`config.mk`:
```
export PLATFORM = asap7
export DESIGN_NAME = idex_stage_reg
export DESIGN_NICKNAME = d
export VERILOG_FILES = /design/src/rtl/idex_stage_reg_pkg.sv /design/src/rtl/idex_stage_reg_sat_counter.sv /design/src/rtl/idex_stage_reg.sv
export SDC_FILE = /design/constraint.sdc
export NUM_CORES = 1
export LEC_CHECK = 0
export BUFFER_PORTS_ARGS = -buffer_cell BUFx2_ASAP7_75t_R
export CAP_MARGIN = 20
export CORE_ASPECT_RATIO = 1.1
export CORE_UTILIZATION = 61
export CORNER = BC
export DETAILED_ROUTE_END_ITERATION = 8
export GPL_ROUTABILITY_DRIVEN = 0
export GPL_TIMING_DRIVEN = 0
export PLACE_DENSITY = 0.95
export SYNTH_ARGS = -nofsm -noshare
export SYNTH_HDL_FRONTEND = slang
export SYNTH_SLANG_ARGS = --single-unit
```
`constraint.sdc`:
```
# times in ps, capacitances in fF
create_clock -name clock -period 320 [get_ports clock]
set_input_delay 96 -clock clock [delete_from_list [all_inputs] [get_ports clock]]
set_output_delay 96 -clock clock [all_outputs]
set_load 2 [all_outputs]
```
`src/rtl/idex_stage_reg_pkg.sv`:
```
// ---------------------------------------------------------------------------
// idex_pkg
// Shared definitions for the ID->EX pipeline stage register.
//   - default widths for the payload, control bundle and perf counters
//   - bit positions of each field inside the control bundle
//   - occupancy state encoding of the stage
// ---------------------------------------------------------------------------
package idex_pkg;

  // Default widths
  localparam int DEFAULT_DATA_W = 138;
  localparam int DEFAULT_CTRL_W = 16;
  localparam int DEFAULT_CNT_W  = 16;

  // Control bundle layout, LSB first
  localparam int CTRL_REGDST      = 0;
  localparam int CTRL_JUMP        = 1;
  localparam int CTRL_BRANCH      = 2;
  localparam int CTRL_MEMREAD     = 3;
  localparam int CTRL_MEMTOREG    = 4;
  localparam int CTRL_MEMWRITE    = 5;
  localparam int CTRL_ALUSRC      = 6;
  localparam int CTRL_REGWRITE    = 7;
  localparam int CTRL_ALUOP_LSB   = 8;
  localparam int CTRL_ALUOP_W     = 2;
  localparam int CTRL_OPCODE_LSB  = 10;
  localparam int CTRL_OPCODE_W    = 6;

  // Stage occupancy: TWO is only reachable when the skid entry exists
  typedef enum logic [1:0] {
    EMPTY = 2'd0,
    ONE   = 2'd1,
    TWO   = 2'd2
  } state_t;

endpackage

```
`src/rtl/idex_stage_reg_sat_counter.sv`:
```
// ---------------------------------------------------------------------------
// sat_counter
// Saturating up-counter used for stage performance debug. Holds at all-ones
// instead of wrapping so a long stall never reads back as a small number.
// Ports:
//   clock   in   rising-edge clock
//   reset_n in   synchronous active-low reset, clears the count
//   inc     in   add one this cycle (ignored once saturated)
//   count   out  current count
// ---------------------------------------------------------------------------
module sat_counter #(
  parameter int CNT_W = 16
) (
  input  logic             clock,
  input  logic             reset_n,
  input  logic             inc,
  output logic [CNT_W-1:0] count
);

  // Count up until every bit is set, then hold
  always_ff @(posedge clock) begin
    if (!reset_n) begin
      count <= '0;
    end else if (inc && (count != {CNT_W{1'b1}})) begin
      count <= count + {{(CNT_W-1){1'b0}}, 1'b1};
    end
  end

endmodule

```
`src/rtl/idex_stage_reg.sv`:
```
// ---------------------------------------------------------------------------
// idex_stage_reg
// ID->EX pipeline stage register with valid/ready handshake, optional skid
// entry, synchronous flush, bubble insertion and saturating perf counters.
// Ports:
//   clock      in   rising-edge clock
//   reset_n    in   synchronous active-low reset
//   in_valid   in   decode offers an instruction
//   in_ready   out  stage accepts this cycle (registered when SKID=1)
//   in_ctrl    in   control bundle from decode
//   in_data    in   payload from decode/register read
//   flush      in   drop every held entry and the beat offered this cycle
//   out_valid  out  an entry is presented to execute
//   out_ready  in   execute consumes this cycle
//   out_ctrl   out  held control bundle, zero whenever out_valid=0
//   out_data   out  held payload, keeps last value when out_valid=0
//   stall_cnt  out  cycles with out_valid=1 and out_ready=0 (saturating)
//   bubble_cnt out  cycles with out_valid=0 (saturating)
// ---------------------------------------------------------------------------
module idex_stage_reg
  import idex_pkg::*;
#(
  parameter int DATA_W = DEFAULT_DATA_W,
  parameter int CTRL_W = DEFAULT_CTRL_W,
  parameter int SKID   = 1,
  parameter int CNT_W  = DEFAULT_CNT_W
) (
  input  logic              clock,
  input  logic              reset_n,
  input  logic              in_valid,
  output logic              in_ready,
  input  logic [CTRL_W-1:0] in_ctrl,
  input  logic [DATA_W-1:0] in_data,
  input  logic              flush,
  output logic              out_valid,
  input  logic              out_ready,
  output logic [CTRL_W-1:0] out_ctrl,
  output logic [DATA_W-1:0] out_data,
  output logic [CNT_W-1:0]  stall_cnt,
  output logic [CNT_W-1:0]  bubble_cnt
);

  state_t            state;
  state_t            state_next;
  logic [CTRL_W-1:0] main_ctrl;
  logic [CTRL_W-1:0] main_ctrl_next;
  logic [DATA_W-1:0] main_data;
  logic [DATA_W-1:0] main_data_next;
  logic [CTRL_W-1:0] skid_ctrl;
  logic [CTRL_W-1:0] skid_ctrl_next;
  logic [DATA_W-1:0] skid_data;
  logic [DATA_W-1:0] skid_data_next;
  logic              in_ready_q;
  logic              in_xfer;
  logic              out_xfer;

  assign out_valid = (state != EMPTY);

  // With a skid entry, ready comes straight from a flop so upstream sees no
  // combinational path from out_ready; without it, ready is the classic
  // "consumer ready or stage empty".
  assign in_ready = (SKID != 0) ? in_ready_q : (out_ready | ~out_valid);

  assign in_xfer  = in_valid & in_ready;
  assign out_xfer = out_valid & out_ready;

  // Next-state and entry steering. Flush overrides everything, including a
  // beat offered in the same cycle. In ONE with only an input transfer the
  // new beat lands in skid; with SKID=0 that case cannot occur because
  // in_ready then requires out_ready while an entry is held.
  always_comb begin
    state_next     = state;
    main_ctrl_next = main_ctrl;
    main_data_next = main_data;
    skid_ctrl_next = skid_ctrl;
    skid_data_next = skid_data;

    if (flush) begin
      state_next = EMPTY;
    end else begin
      case (state)
        EMPTY: begin
          if (in_xfer) begin
            state_next     = ONE;
            main_ctrl_next = in_ctrl;
            main_data_next = in_data;
          end
        end
        ONE: begin
          if (in_xfer && out_xfer) begin
            main_ctrl_next = in_ctrl;
            main_data_next = in_data;
          end else if (in_xfer) begin
            state_next     = TWO;
            skid_ctrl_next = in_ctrl;
            skid_data_next = in_data;
          end else if (out_xfer) begin
            state_next = EMPTY;
          end
        end
        TWO: begin
          if (out_xfer) begin
            state_next     = ONE;
            main_ctrl_next = skid_ctrl;
            main_data_next = skid_data;
          end
        end
        default: begin
          state_next = EMPTY;
        end
      endcase
    end
  end

  // State and entry registers. in_ready_q looks ahead at the next state so it
  // drops exactly when the skid entry becomes occupied.
  always_ff @(posedge clock) begin
    if (!reset_n) begin
      state      <= EMPTY;
      main_ctrl  <= '0;
      main_data  <= '0;
      skid_ctrl  <= '0;
      skid_data  <= '0;
      in_ready_q <= 1'b1;
    end else begin
      state      <= state_next;
      main_ctrl  <= main_ctrl_next;
      main_data  <= main_data_next;
      skid_ctrl  <= skid_ctrl_next;
      skid_data  <= skid_data_next;
      in_ready_q <= (state_next != TWO);
    end
  end

  // Bubble: an empty stage presents an all-zero control bundle so nothing
  // downstream can write a register or memory, whatever main still holds.
  assign out_ctrl = out_valid ? main_ctrl : '0;
  assign out_data = main_data;

  sat_counter #(
    .CNT_W (CNT_W)
  ) u_stall_cnt (
    .clock   (clock),
    .reset_n (reset_n),
    .inc     (out_valid & ~out_ready),
    .count   (stall_cnt)
  );

  sat_counter #(
    .CNT_W (CNT_W)
  ) u_bubble_cnt (
    .clock   (clock),
    .reset_n (reset_n),
    .inc     (~out_valid),
    .count   (bubble_cnt)
  );

endmodule

```
==> results.toml, run 1 <==
[worst_hold_path]
hold_depth = 2
hold_path.class = "in2reg"
whs_endpoint = "state[0]$_SDFF_PN0_"
min_from = "flush"

[worst_setup_path]
worstSetupPathType = "reg2out"
slowest_stage = "DFFHQNx1"
r2r_slack_ps = 96
endpoint_kind = "primary output"
crit_chain = "BUFx3 > AND2x4 > NOR2x1 > BUFx2"
cp.required_ps = 224
max_stage_delay_ps = 37
reg2reg_to = "skid_data[129]$_SDFFE_PN0P_"
cp_max_fo = 21
crit_buf_inv = 2
r2r_cells = 7
crit_family = "simple AND/OR/NAND/NOR gates"
critPathArrivalTime_ps = 207
startpoint_type = "flop"
timing.rr.start = "state[1]$_SDFF_PN0_"

[detailed_routing]
routedLengthm2_um = 1730
wirelength_um = 5210
wl_m4_um = 706
drt_first_pass_iters = 4
dr_wl_m3_um = 2380
vias = 16900
detail-route-antenna-nets = 0
wl_per_cell_um = 2.27
drcViolationCount = 0
drt_iter0_markers = 380
via_per_inst = 7.36

[timing]
hold_viol_final = 0
setup_viol = 0
skew_ps = 5.11
max_freq_mhz = 3300
rsz0062_at_grt = "false"
post-route-min-period_ps = 303
period_share = 0.946
final.setup.tns_ps = 0
relSlewSlack = 0.798
tightest_slew_ps = 64.7
maxSlewViolCount = 0
layout_setup_ws_ps = 17.2

[placement]
pre_cts_ws_ps = 35.9
dp_hpwl_um = 3860
place_inst = 2229
place.port_buffers = 345

[clock_network]
postCtsHoldBufs = 0
clkTransAtPathRegs_ps = 13
cts_num_sinks = 343
cts-buffers-inserted = 39
root_buffer = "BUFx4"
clock_latency_ps = 72
cts_tree = "built"
cts_htree_levels = 2
clk_path_buf_depth = 3

[power_and_ir_drop]
p_leak_uw = 0.161
power_uw = 3520
ir_drop_v = 0.00408
powerDensity_nw_per_um2 = 13300

[flow_run]
max_cap_viol_count = 0

[die]
core_area_um2 = 365
num_rows = 74
initial_core_util = 0.615
fp.dieH_um = 22.1
dieWidth_um = 20.3
ios = 347
die-area_um2 = 449

[synth]
synth_top_area_frac = 0.446
syn_area_um2 = 224
synth_comb_area_leader = "compound AO/OA/AOI/OAI gates"
yosys_register_bits = 343
yosys_warnings = 1
synthFlopType = "DFFHQNx1"
synth_fa_ha_area_frac = 0
async_flop_share = 0
synth-simple-area-share = 0.226
synthTopCellsByCount = "DFFHQNx1 (343), NAND2x1 (316), OA211x2 (309)"
syn_area_per_cell_um2 = 0.129
synth_cell_types = 32
yosys.area_share.xor_xnor = 0.00715
syn-num-nets = 1895
syn_inst = 1736
yosysMostFrequentCell = "DFFHQNx1"
ys_top_cells_by_area = "DFFHQNx1 (45%), OA211x2 (16%), NAND2x1 (12%), NOR2x1 (7.1%), AO21x1 (6.3%)"
ys_seq_area_frac = 0.446
synth_top_cell_by_area = "DFFHQNx1"
synth_compound_area_frac = 0.236

[final_layout]
multi_input_area_um2 = 105
nets = 2279
drive_gt1_frac = 0.421
fill_cells = 1646
stdcell_count = 2295
fin_util = 0.723
seq_area_um2 = 100
layout-area-overhead-vs-synth_pct = 17.5
antenna_cells = 0

[grt]
grt_max_degree = 13
grt_overflow = 0
grt_pass1_vias = 16100
grt_pass1_wl_um = 8030
grt_use_total = 0.137

[outcome]
outcome = "completed"
worst max path at each step:
stage	to	start	depth (start not counted)	slack, ps
after floorplan	skid_data[10]$_SDFFE_PN0P_	in_valid	7	74
after global placement	skid_data[130]$_SDFFE_PN0P_	in_valid	8	36
after detailed placement	skid_data[33]$_SDFFE_PN0P_	in_valid	8	36
after CTS	out_ctrl[14]	state[0]$_SDFF_PN0_	5	4
after global routing	out_ctrl[9]	state[0]$_SDFF_PN0_	4	7
final	out_ctrl[11]	state[0]$_SDFF_PN0_	4	17
sequential cells by signal, summed over array words and instances, names as in the netlist:
name	count
skid_data	138
main_ctrl	16
skid_ctrl	16
u_stall_cnt.count	16
u_bubble_cnt.count	16
state	2
out_data	138
in_ready	1
layer usage:
metal,vias up,track usage,share of wire
M1,6567,-,-
M2,8665,0.297,0.33
M3,1365,0.269,0.46
M4,298,0.0463,0.14
M5,2,0.0617,0.075
M6,0,0,0
M7,-,0,0
what timing repair did:
action,in CTS,in global routing
setup endpoints to repair,10,10
gates resized for setup,3,0
setup buffers,0,0
hold endpoints to repair,0,0
cell usage in the layout, fill, tap and decap left out, drive strengths merged:
cell,netlist,final
NOR3,2,2
OAI21,6,6
OA211,309,309
DFFHQN,343,343
BUF,144,555
AOI21,5,5
INV,179,179
AND3,15,15
OA21,4,4
OR4,13,13
AND4,2,2
OR2,6,6
AO21,162,162
NAND2,316,316
OR5,5,5
OR3,17,17
NOR2,181,181
NAND3,1,1
AOI211,4,4
AND2,10,10
AO32,2,2
XNOR2,10,10
power breakdown:
group | internal (uW) | switching (uW)
Sequential | 1700 | 50.7
Combinational | 226 | 210
Clock | 749 | 575
cell families after synthesis:
family | count (synthesis)
buffers and inverters | 323
xor gates and xnor gates | 10
AOI/OAI and AO/OA | 492
and+or+nand+nor | 568
DFF | 343
through the flow:
step                      hold slack, ps  area [um^2]
final                               35.6          264
after global routing                32.5          264
after CTS                           33.3          264
after detailed placement            42.2          254
after global placement              41.9          254
after floorplan                     40.4          224
layout make-up:
class,instances,area share
flip-flops and latches,343,0.379
inverters,179,0.0298
multi-input cells,1070,0.399
repair buffers,345,0.0954
plain buffers,142,0.0428
well taps,148,0.0164
clock buffers,68,0.0374
Note: power is estimated with default switching activity, not from simulation.
==> run 2, diff against run 1 <==
CORE_UTILIZATION = 56   (was 61)
PLACE_DENSITY = 0.91   (was 0.95)
SYNTH_HIERARCHICAL = 1   (was unset)
SYNTH_MINIMUM_KEEP_SIZE = 0   (was unset)
clock period = 310 ps   (was 320 ps; I/O delays follow)
==> run 2 against run 1 <==
Compared with the run above: clock skew fell by 0.095 ps; sequential share of layout area is 0.69 points lower; first-iteration DRC count shrank 8.2%; total power rose by 1.0%; die area up 10%; critical path depth unchanged; hold slack better by 3.9 ps; largest cell class unchanged.
==> results.toml, run 2 <==
[synth]
syn_inst = 1741
synthTopCellsByCount = "DFFHQNx1 (343), OA211x2 (311), NAND2x1 (310)"
synth_top_area_frac = 0.436
yosysMostFrequentCell = "DFFHQNx1"
yosys_warnings = 34
ys_top_cells_by_area = "DFFHQNx1 (44%), OA211x2 (16%), NAND2x1 (12%), OA21x2 (7.1%), NOR2x1 (7.0%)"
syn_area_um2 = 229
async_flop_share = 0
syn-num-nets = 1900
syn_area_per_cell_um2 = 0.132
synth_cell_types = 29
ys_seq_area_frac = 0.436
synthFlopType = "DFFHQNx1"
synth_top_cell_by_area = "DFFHQNx1"
yosys_register_bits = 343

[final_layout]
drive_gt1_frac = 0.504
stdcell_count = 2309
layout_commonest_cell = "BUFx2"
nets = 2286
final_area_um2 = 268
antenna_cells = 0
layout-area-overhead-vs-synth_pct = 17.1
final_cell_mix = "BUFx2 (450), DFFHQNx1 (343), OA211x2 (311)"

[detailed_routing]
detail-route-antenna-nets = 0
wl_per_cell_um = 2.27
wirelength_um = 5240
drt_iter0_markers = 349
vias = 16800
drcViolationCount = 0
drt_first_pass_iters = 3
via_per_inst = 7.29

[worst_setup_path]
cp_max_fo = 16
slowest_stage = "DFFHQNx1"
critPathArrivalTime_ps = 204
worstSetupPathType = "reg2out"
max_stage_delay_ps = 46
crit_chain = "AND2x4 > BUFx6f > NOR2x1 > BUFx2"
startpoint_type = "flop"
crit_buf_inv = 2
endpoint_kind = "primary output"
crit_family = "flip-flops"
cp.required_ps = 217

[timing]
skew_ps = 5.02
hold_viol_final = 0
maxSlewViolCount = 0
max_freq_mhz = 3370
final.setup.tns_ps = 0
layout_setup_ws_ps = 13.0
setup_viol = 0
post-route-min-period_ps = 297
period_share = 0.958
relSlewSlack = 0.817
tightest_slew_ps = 58.5
rsz0062_at_grt = "false"

[grt]
grt_pass1_wl_um = 8110
grt_overflow = 0
grt_pass1_vias = 16000
grt_use_total = 0.125
grt_max_degree = 21

[power_and_ir_drop]
power.switching_uw = 855
clkPwrFrac = 0.365
switching_share = 0.241
comb_power_share = 0.127
power.share.sequential = 0.508
ir_drop_v = 0.00452
p_int_uw = 2700
powerDensity_nw_per_um2 = 13200
p_leak_uw = 0.180

[worst_hold_path]
hold_path.class = "in2reg"

[placement]
place_inst = 2243
dp_hpwl_um = 3880
place.port_buffers = 346
placed_area_um2 = 259
pre_cts_ws_ps = 39.9

[flow_run]
max_cap_viol_count = 0

[clock_network]
clock_latency_ps = 75
cts_htree_levels = 2
root_buffer = "BUFx4"
clk_path_buf_depth = 3
clkTransAtPathRegs_ps = 13
cts_tree = "built"
cts-buffers-inserted = 38
cts_num_sinks = 343
postCtsHoldBufs = 0

[die]
initial_core_util = 0.566
dieWidth_um = 21.3
fp.dieH_um = 23.2
ios = 347
num_rows = 78
core_area_um2 = 405
die-area_um2 = 495

[outcome]
outcome = "completed"
## run 2: routing by layer
metal,wire (um),track usage,up-vias
M1,-,-,6586
M2,1900,0.280,8887
M3,2500,0.249,1117
M4,585,0.0428,251
M5,265,0.0400,2
M6,0,0,0
M7,0,0,-
## run 2: path summary, 6_finish.rpt
check	slack, ps	endpoint	cells after the start	start
max reg2reg	86	u_stall_cnt/count[9]$_SDFFE_PN0P_	7	state[1]$_SDFF_PN0_
min	39	skid_data[72]$_SDFFE_PN0P_	2	in_data[72]
min reg2reg	50	u_stall_cnt/count[15]$_SDFFE_PN0P_	2	u_stall_cnt/count[15]$_SDFFE_PN0P_
max	13	out_ctrl[11]	4	state[1]$_SDFF_PN0_
## run 2: stage by stage
| stage | power (uW) | hold slack (ps) | util |
|---|---|---|---|
| finish | 3550 | 39.4 | 0.663 |
| detailed placement | 2300 | 49.9 | 0.640 |
| global route | 3630 | 32.7 | 0.663 |
| global placement | 2300 | 49.4 | 0.640 |
| floorplan | 2160 | 51.0 | - |
| CTS | 3560 | 35.1 | 0.663 |
## run 2: repair_timing
item | CTS | global route
setup buffers | 1 | 0
endpoints found under the setup margin | 9 | 0
gates resized for setup | 4 | 0
endpoints found under the hold margin | 0 | 0
## run 2: worst reg2reg max path, delay by kind of cell, from the launching register on
kind	cells	stage delay [ps]
simple gates	5	135
flops	1	45
xor+xnor	1	23
buf+inv	1	13
## run 2: cells by family (layout without fill, tap and decap cells)
| group | Yosys count | in the layout | share of synthesized area |
|---|---|---|---|
| AOI/OAI and AO/OA | 483 | 483 | 0.235 |
| xor gates and xnor gates | 18 | 18 | 0.0126 |
| buffers and inverters | 320 | 732 | 0.0910 |
| DFF | 343 | 343 | 0.436 |
| and+or+nand+nor | 577 | 577 | 0.225 |
## run 2: area by class of cell
type,count,area [um^2]
fill,1868,136
clock buffer,64,9.05
buffer,139,13.0
multi-input combinational,1078,109
sequential,343,100
inverter,180,7.89
tap,156,4.55
clock inverter,2,0.146
timing repair buffer,347,25.3
## run 2: power groups by stage
| stage | Clock [uW] | Combinational [uW] | Sequential [uW] |
|---|---|---|---|
| final | 1300 | 452 | 1800 |
| after global routing | 1360 | 471 | 1800 |
| after CTS | 1300 | 453 | 1800 |
| after detailed placement | 0 | 450 | 1850 |
| after global placement | 0 | 447 | 1850 |
| after floorplan | 0 | 310 | 1850 |
==> run 3, diff against run 2 <==
GPL_TIMING_DRIVEN = unset   (was 0)
SYNTH_HIERARCHICAL = unset   (was 1)
SYNTH_MINIMUM_KEEP_SIZE = unset   (was 0)
==> run 3 against run 2 <==
Compared with the run above: final cell count fell by 4.3%; sequential cell count did not move; combinational power shrank 4%; core utilization shrank 0.98 points; final area fell by 3.8%; critical path type unchanged; clock power up 4%; clock skew fell by 0.29 ps.
==> results.toml, run 3 (synthesized netlist as in run 1, its figures left out) <==
[power_and_ir_drop]
powerDensity_nw_per_um2 = 13900
clkPwrFrac = 0.375
switching_share = 0.240
comb_power_share = 0.121
power.share.sequential = 0.504
power.switching_uw = 861
p_leak_uw = 0.156
p_int_uw = 2730
ir_drop_v = 0.00467

[worst_setup_path]
endpoint = "out_ctrl[9]"
startpoint_type = "flop"
endpoint_kind = "primary output"
reg2reg_to = "skid_data[10]$_SDFFE_PN0P_"
cp.required_ps = 217
cp_max_fo = 11
critPathArrivalTime_ps = 201
r2r_cells = 7
timing.rr.start = "state[1]$_SDFF_PN0_"
worstSetupPathType = "reg2out"
r2r_slack_ps = 64
crit_start = "state[1]$_SDFF_PN0_"

[die]
core_area_um2 = 395
num_rows = 77
die-area_um2 = 485
dieWidth_um = 21.1
initial_core_util = 0.568
ios = 347
fp.dieH_um = 23.0

[grt]
use_m2 = 0.255
grt_use_total = 0.115
grt_util_m3 = 0.223
grt_max_degree = 72
busiest_layer = "M2"
m4_usage = 0.0450
grt_pass1_wl_um = 7390
grt_pass1_vias = 15100
grt_overflow = 0

[timing]
final.setup.tns_ps = 0
period_share = 0.947
hold_slack_ps = 34.4
hold_viol_final = 0
max_freq_mhz = 3400
setup_viol = 0
rsz0062_at_grt = "false"
maxSlewViolCount = 0
post-route-min-period_ps = 294
skew_ps = 4.72
tightest_slew_ps = 122
relSlewSlack = 0.619

[clock_network]
cts_tree = "built"
cts_num_sinks = 343
clk_path_buf_depth = 3
cts-buffers-inserted = 40
root_buffer = "BUFx4"
post_cts.repair.setup_buffers = 0
clock_latency_ps = 73
cts_htree_levels = 2
clkTransAtPathRegs_ps = 12

[final_layout]
layout_commonest_cell = "BUFx2"
nets = 2186
drive_gt1_frac = 0.396
seq_area_um2 = 100
final_cell_mix = "BUFx2 (359), DFFHQNx1 (343), NAND2x1 (315)"
layout-area-overhead-vs-synth_pct = 15.1
multi_input_area_um2 = 105
final_area_um2 = 258
fill_cells = 1872
antenna_cells = 0
fin_util = 0.653

[detailed_routing]
via_per_inst = 7.27
vias = 16100
wl_per_cell_um = 2.13
drt_iter0_markers = 522
drt_first_pass_iters = 4
detail-route-antenna-nets = 0
wirelength_um = 4710
drcViolationCount = 0

[placement]
dp_hpwl_um = 3400
placed_area_um2 = 248
place.port_buffers = 346

[worst_hold_path]
hold_path.class = "in2reg"

[outcome]
outcome = "completed"

[flow_run]
max_cap_viol_count = 0
-- run 3: cell count changes in the layout (fill, tap and decap cells not counted), sizes merged, moves of 4 or more --
cell and delta:
AND2 -13, OR3 +11, OAI21 +4, AND4 -7, AND5 -6, NAND2 +4, OA21 -156, BUF -89
XNOR2 -8, AO21 +156, AOI211 +4
-- run 3: metal layers --
metal | wire [um] | up-vias | share of wire
M7 | 0 | - | 0
M6 | 0 | 0 | 0
M5 | 262 | 0 | 0.056
M4 | 600 | 251 | 0.13
M3 | 2200 | 1014 | 0.47
M2 | 1650 | 8411 | 0.35
M1 | - | 6382 | -
-- run 3: what timing repair did --
| action | 4_1_cts | 5_1_grt |
|---|---|---|
| endpoints found under the setup margin | 0 | 12 |
| gates resized for setup | 0 | 1 |
| hold buffers | 0 | 0 |
-- run 3: how the worst min path moves through the flow --
stage,to,depth (start not counted),slack [ps],startpoint
2_1_floorplan,u_stall_cnt.count[0]$_SDFFE_PN0P_,1,40,u_stall_cnt.count[0]$_SDFFE_PN0P_
3_3_place_gp,u_stall_cnt.count[0]$_SDFFE_PN0P_,1,42,u_stall_cnt.count[0]$_SDFFE_PN0P_
3_5_place_dp,u_stall_cnt.count[4]$_SDFFE_PN0P_,1,42,u_stall_cnt.count[4]$_SDFFE_PN0P_
4_1_cts,state[0]$_SDFF_PN0_,2,30,flush
5_1_grt,state[0]$_SDFF_PN0_,2,29,flush
6_report,state[0]$_SDFF_PN0_,2,34,flush
-- run 3: worst max-delay path: stages (launching register included) --
cell      delay [ps]
DFFHQNx1          45
AND2x4            27
BUFx3             25
NOR2x1             9
BUFx2             16
-- run 3: per-stage QoR --
| stage | total power [uW] | worst slack [ps] | std cells |
|---|---|---|---|
| after floorplan | 2160 | 66.6 | 1736 |
| after global placement | 2290 | 22.3 | 2139 |
| after detailed placement | 2290 | 19.9 | 2139 |
| after CTS | 3610 | 2.42 | 2209 |
| after global routing | 3680 | 7.22 | 2209 |
| final | 3600 | 16.3 | 2209 |
-- run 3: final cells by class --
cell class / instances / share of cell area
Clock buffer: 68 / 0.0371
Clock inverter: 2 / 0.000565
Inverter: 179 / 0.0304
Multi-Input combinational cell: 1070 / 0.407
Sequential cell: 343 / 0.387
Tap cell: 154 / 0.0174
Timing Repair Buffer: 393 / 0.120
-- run 3: power groups by stage --
stage	logic, uW	registers, uW	clock network, uW
2_1_floorplan	299	1860	0
3_3_place_gp	428	1860	0
3_5_place_dp	432	1860	0
4_1_cts	434	1810	1360
5_1_grt	453	1820	1410
6_report	433	1810	1350
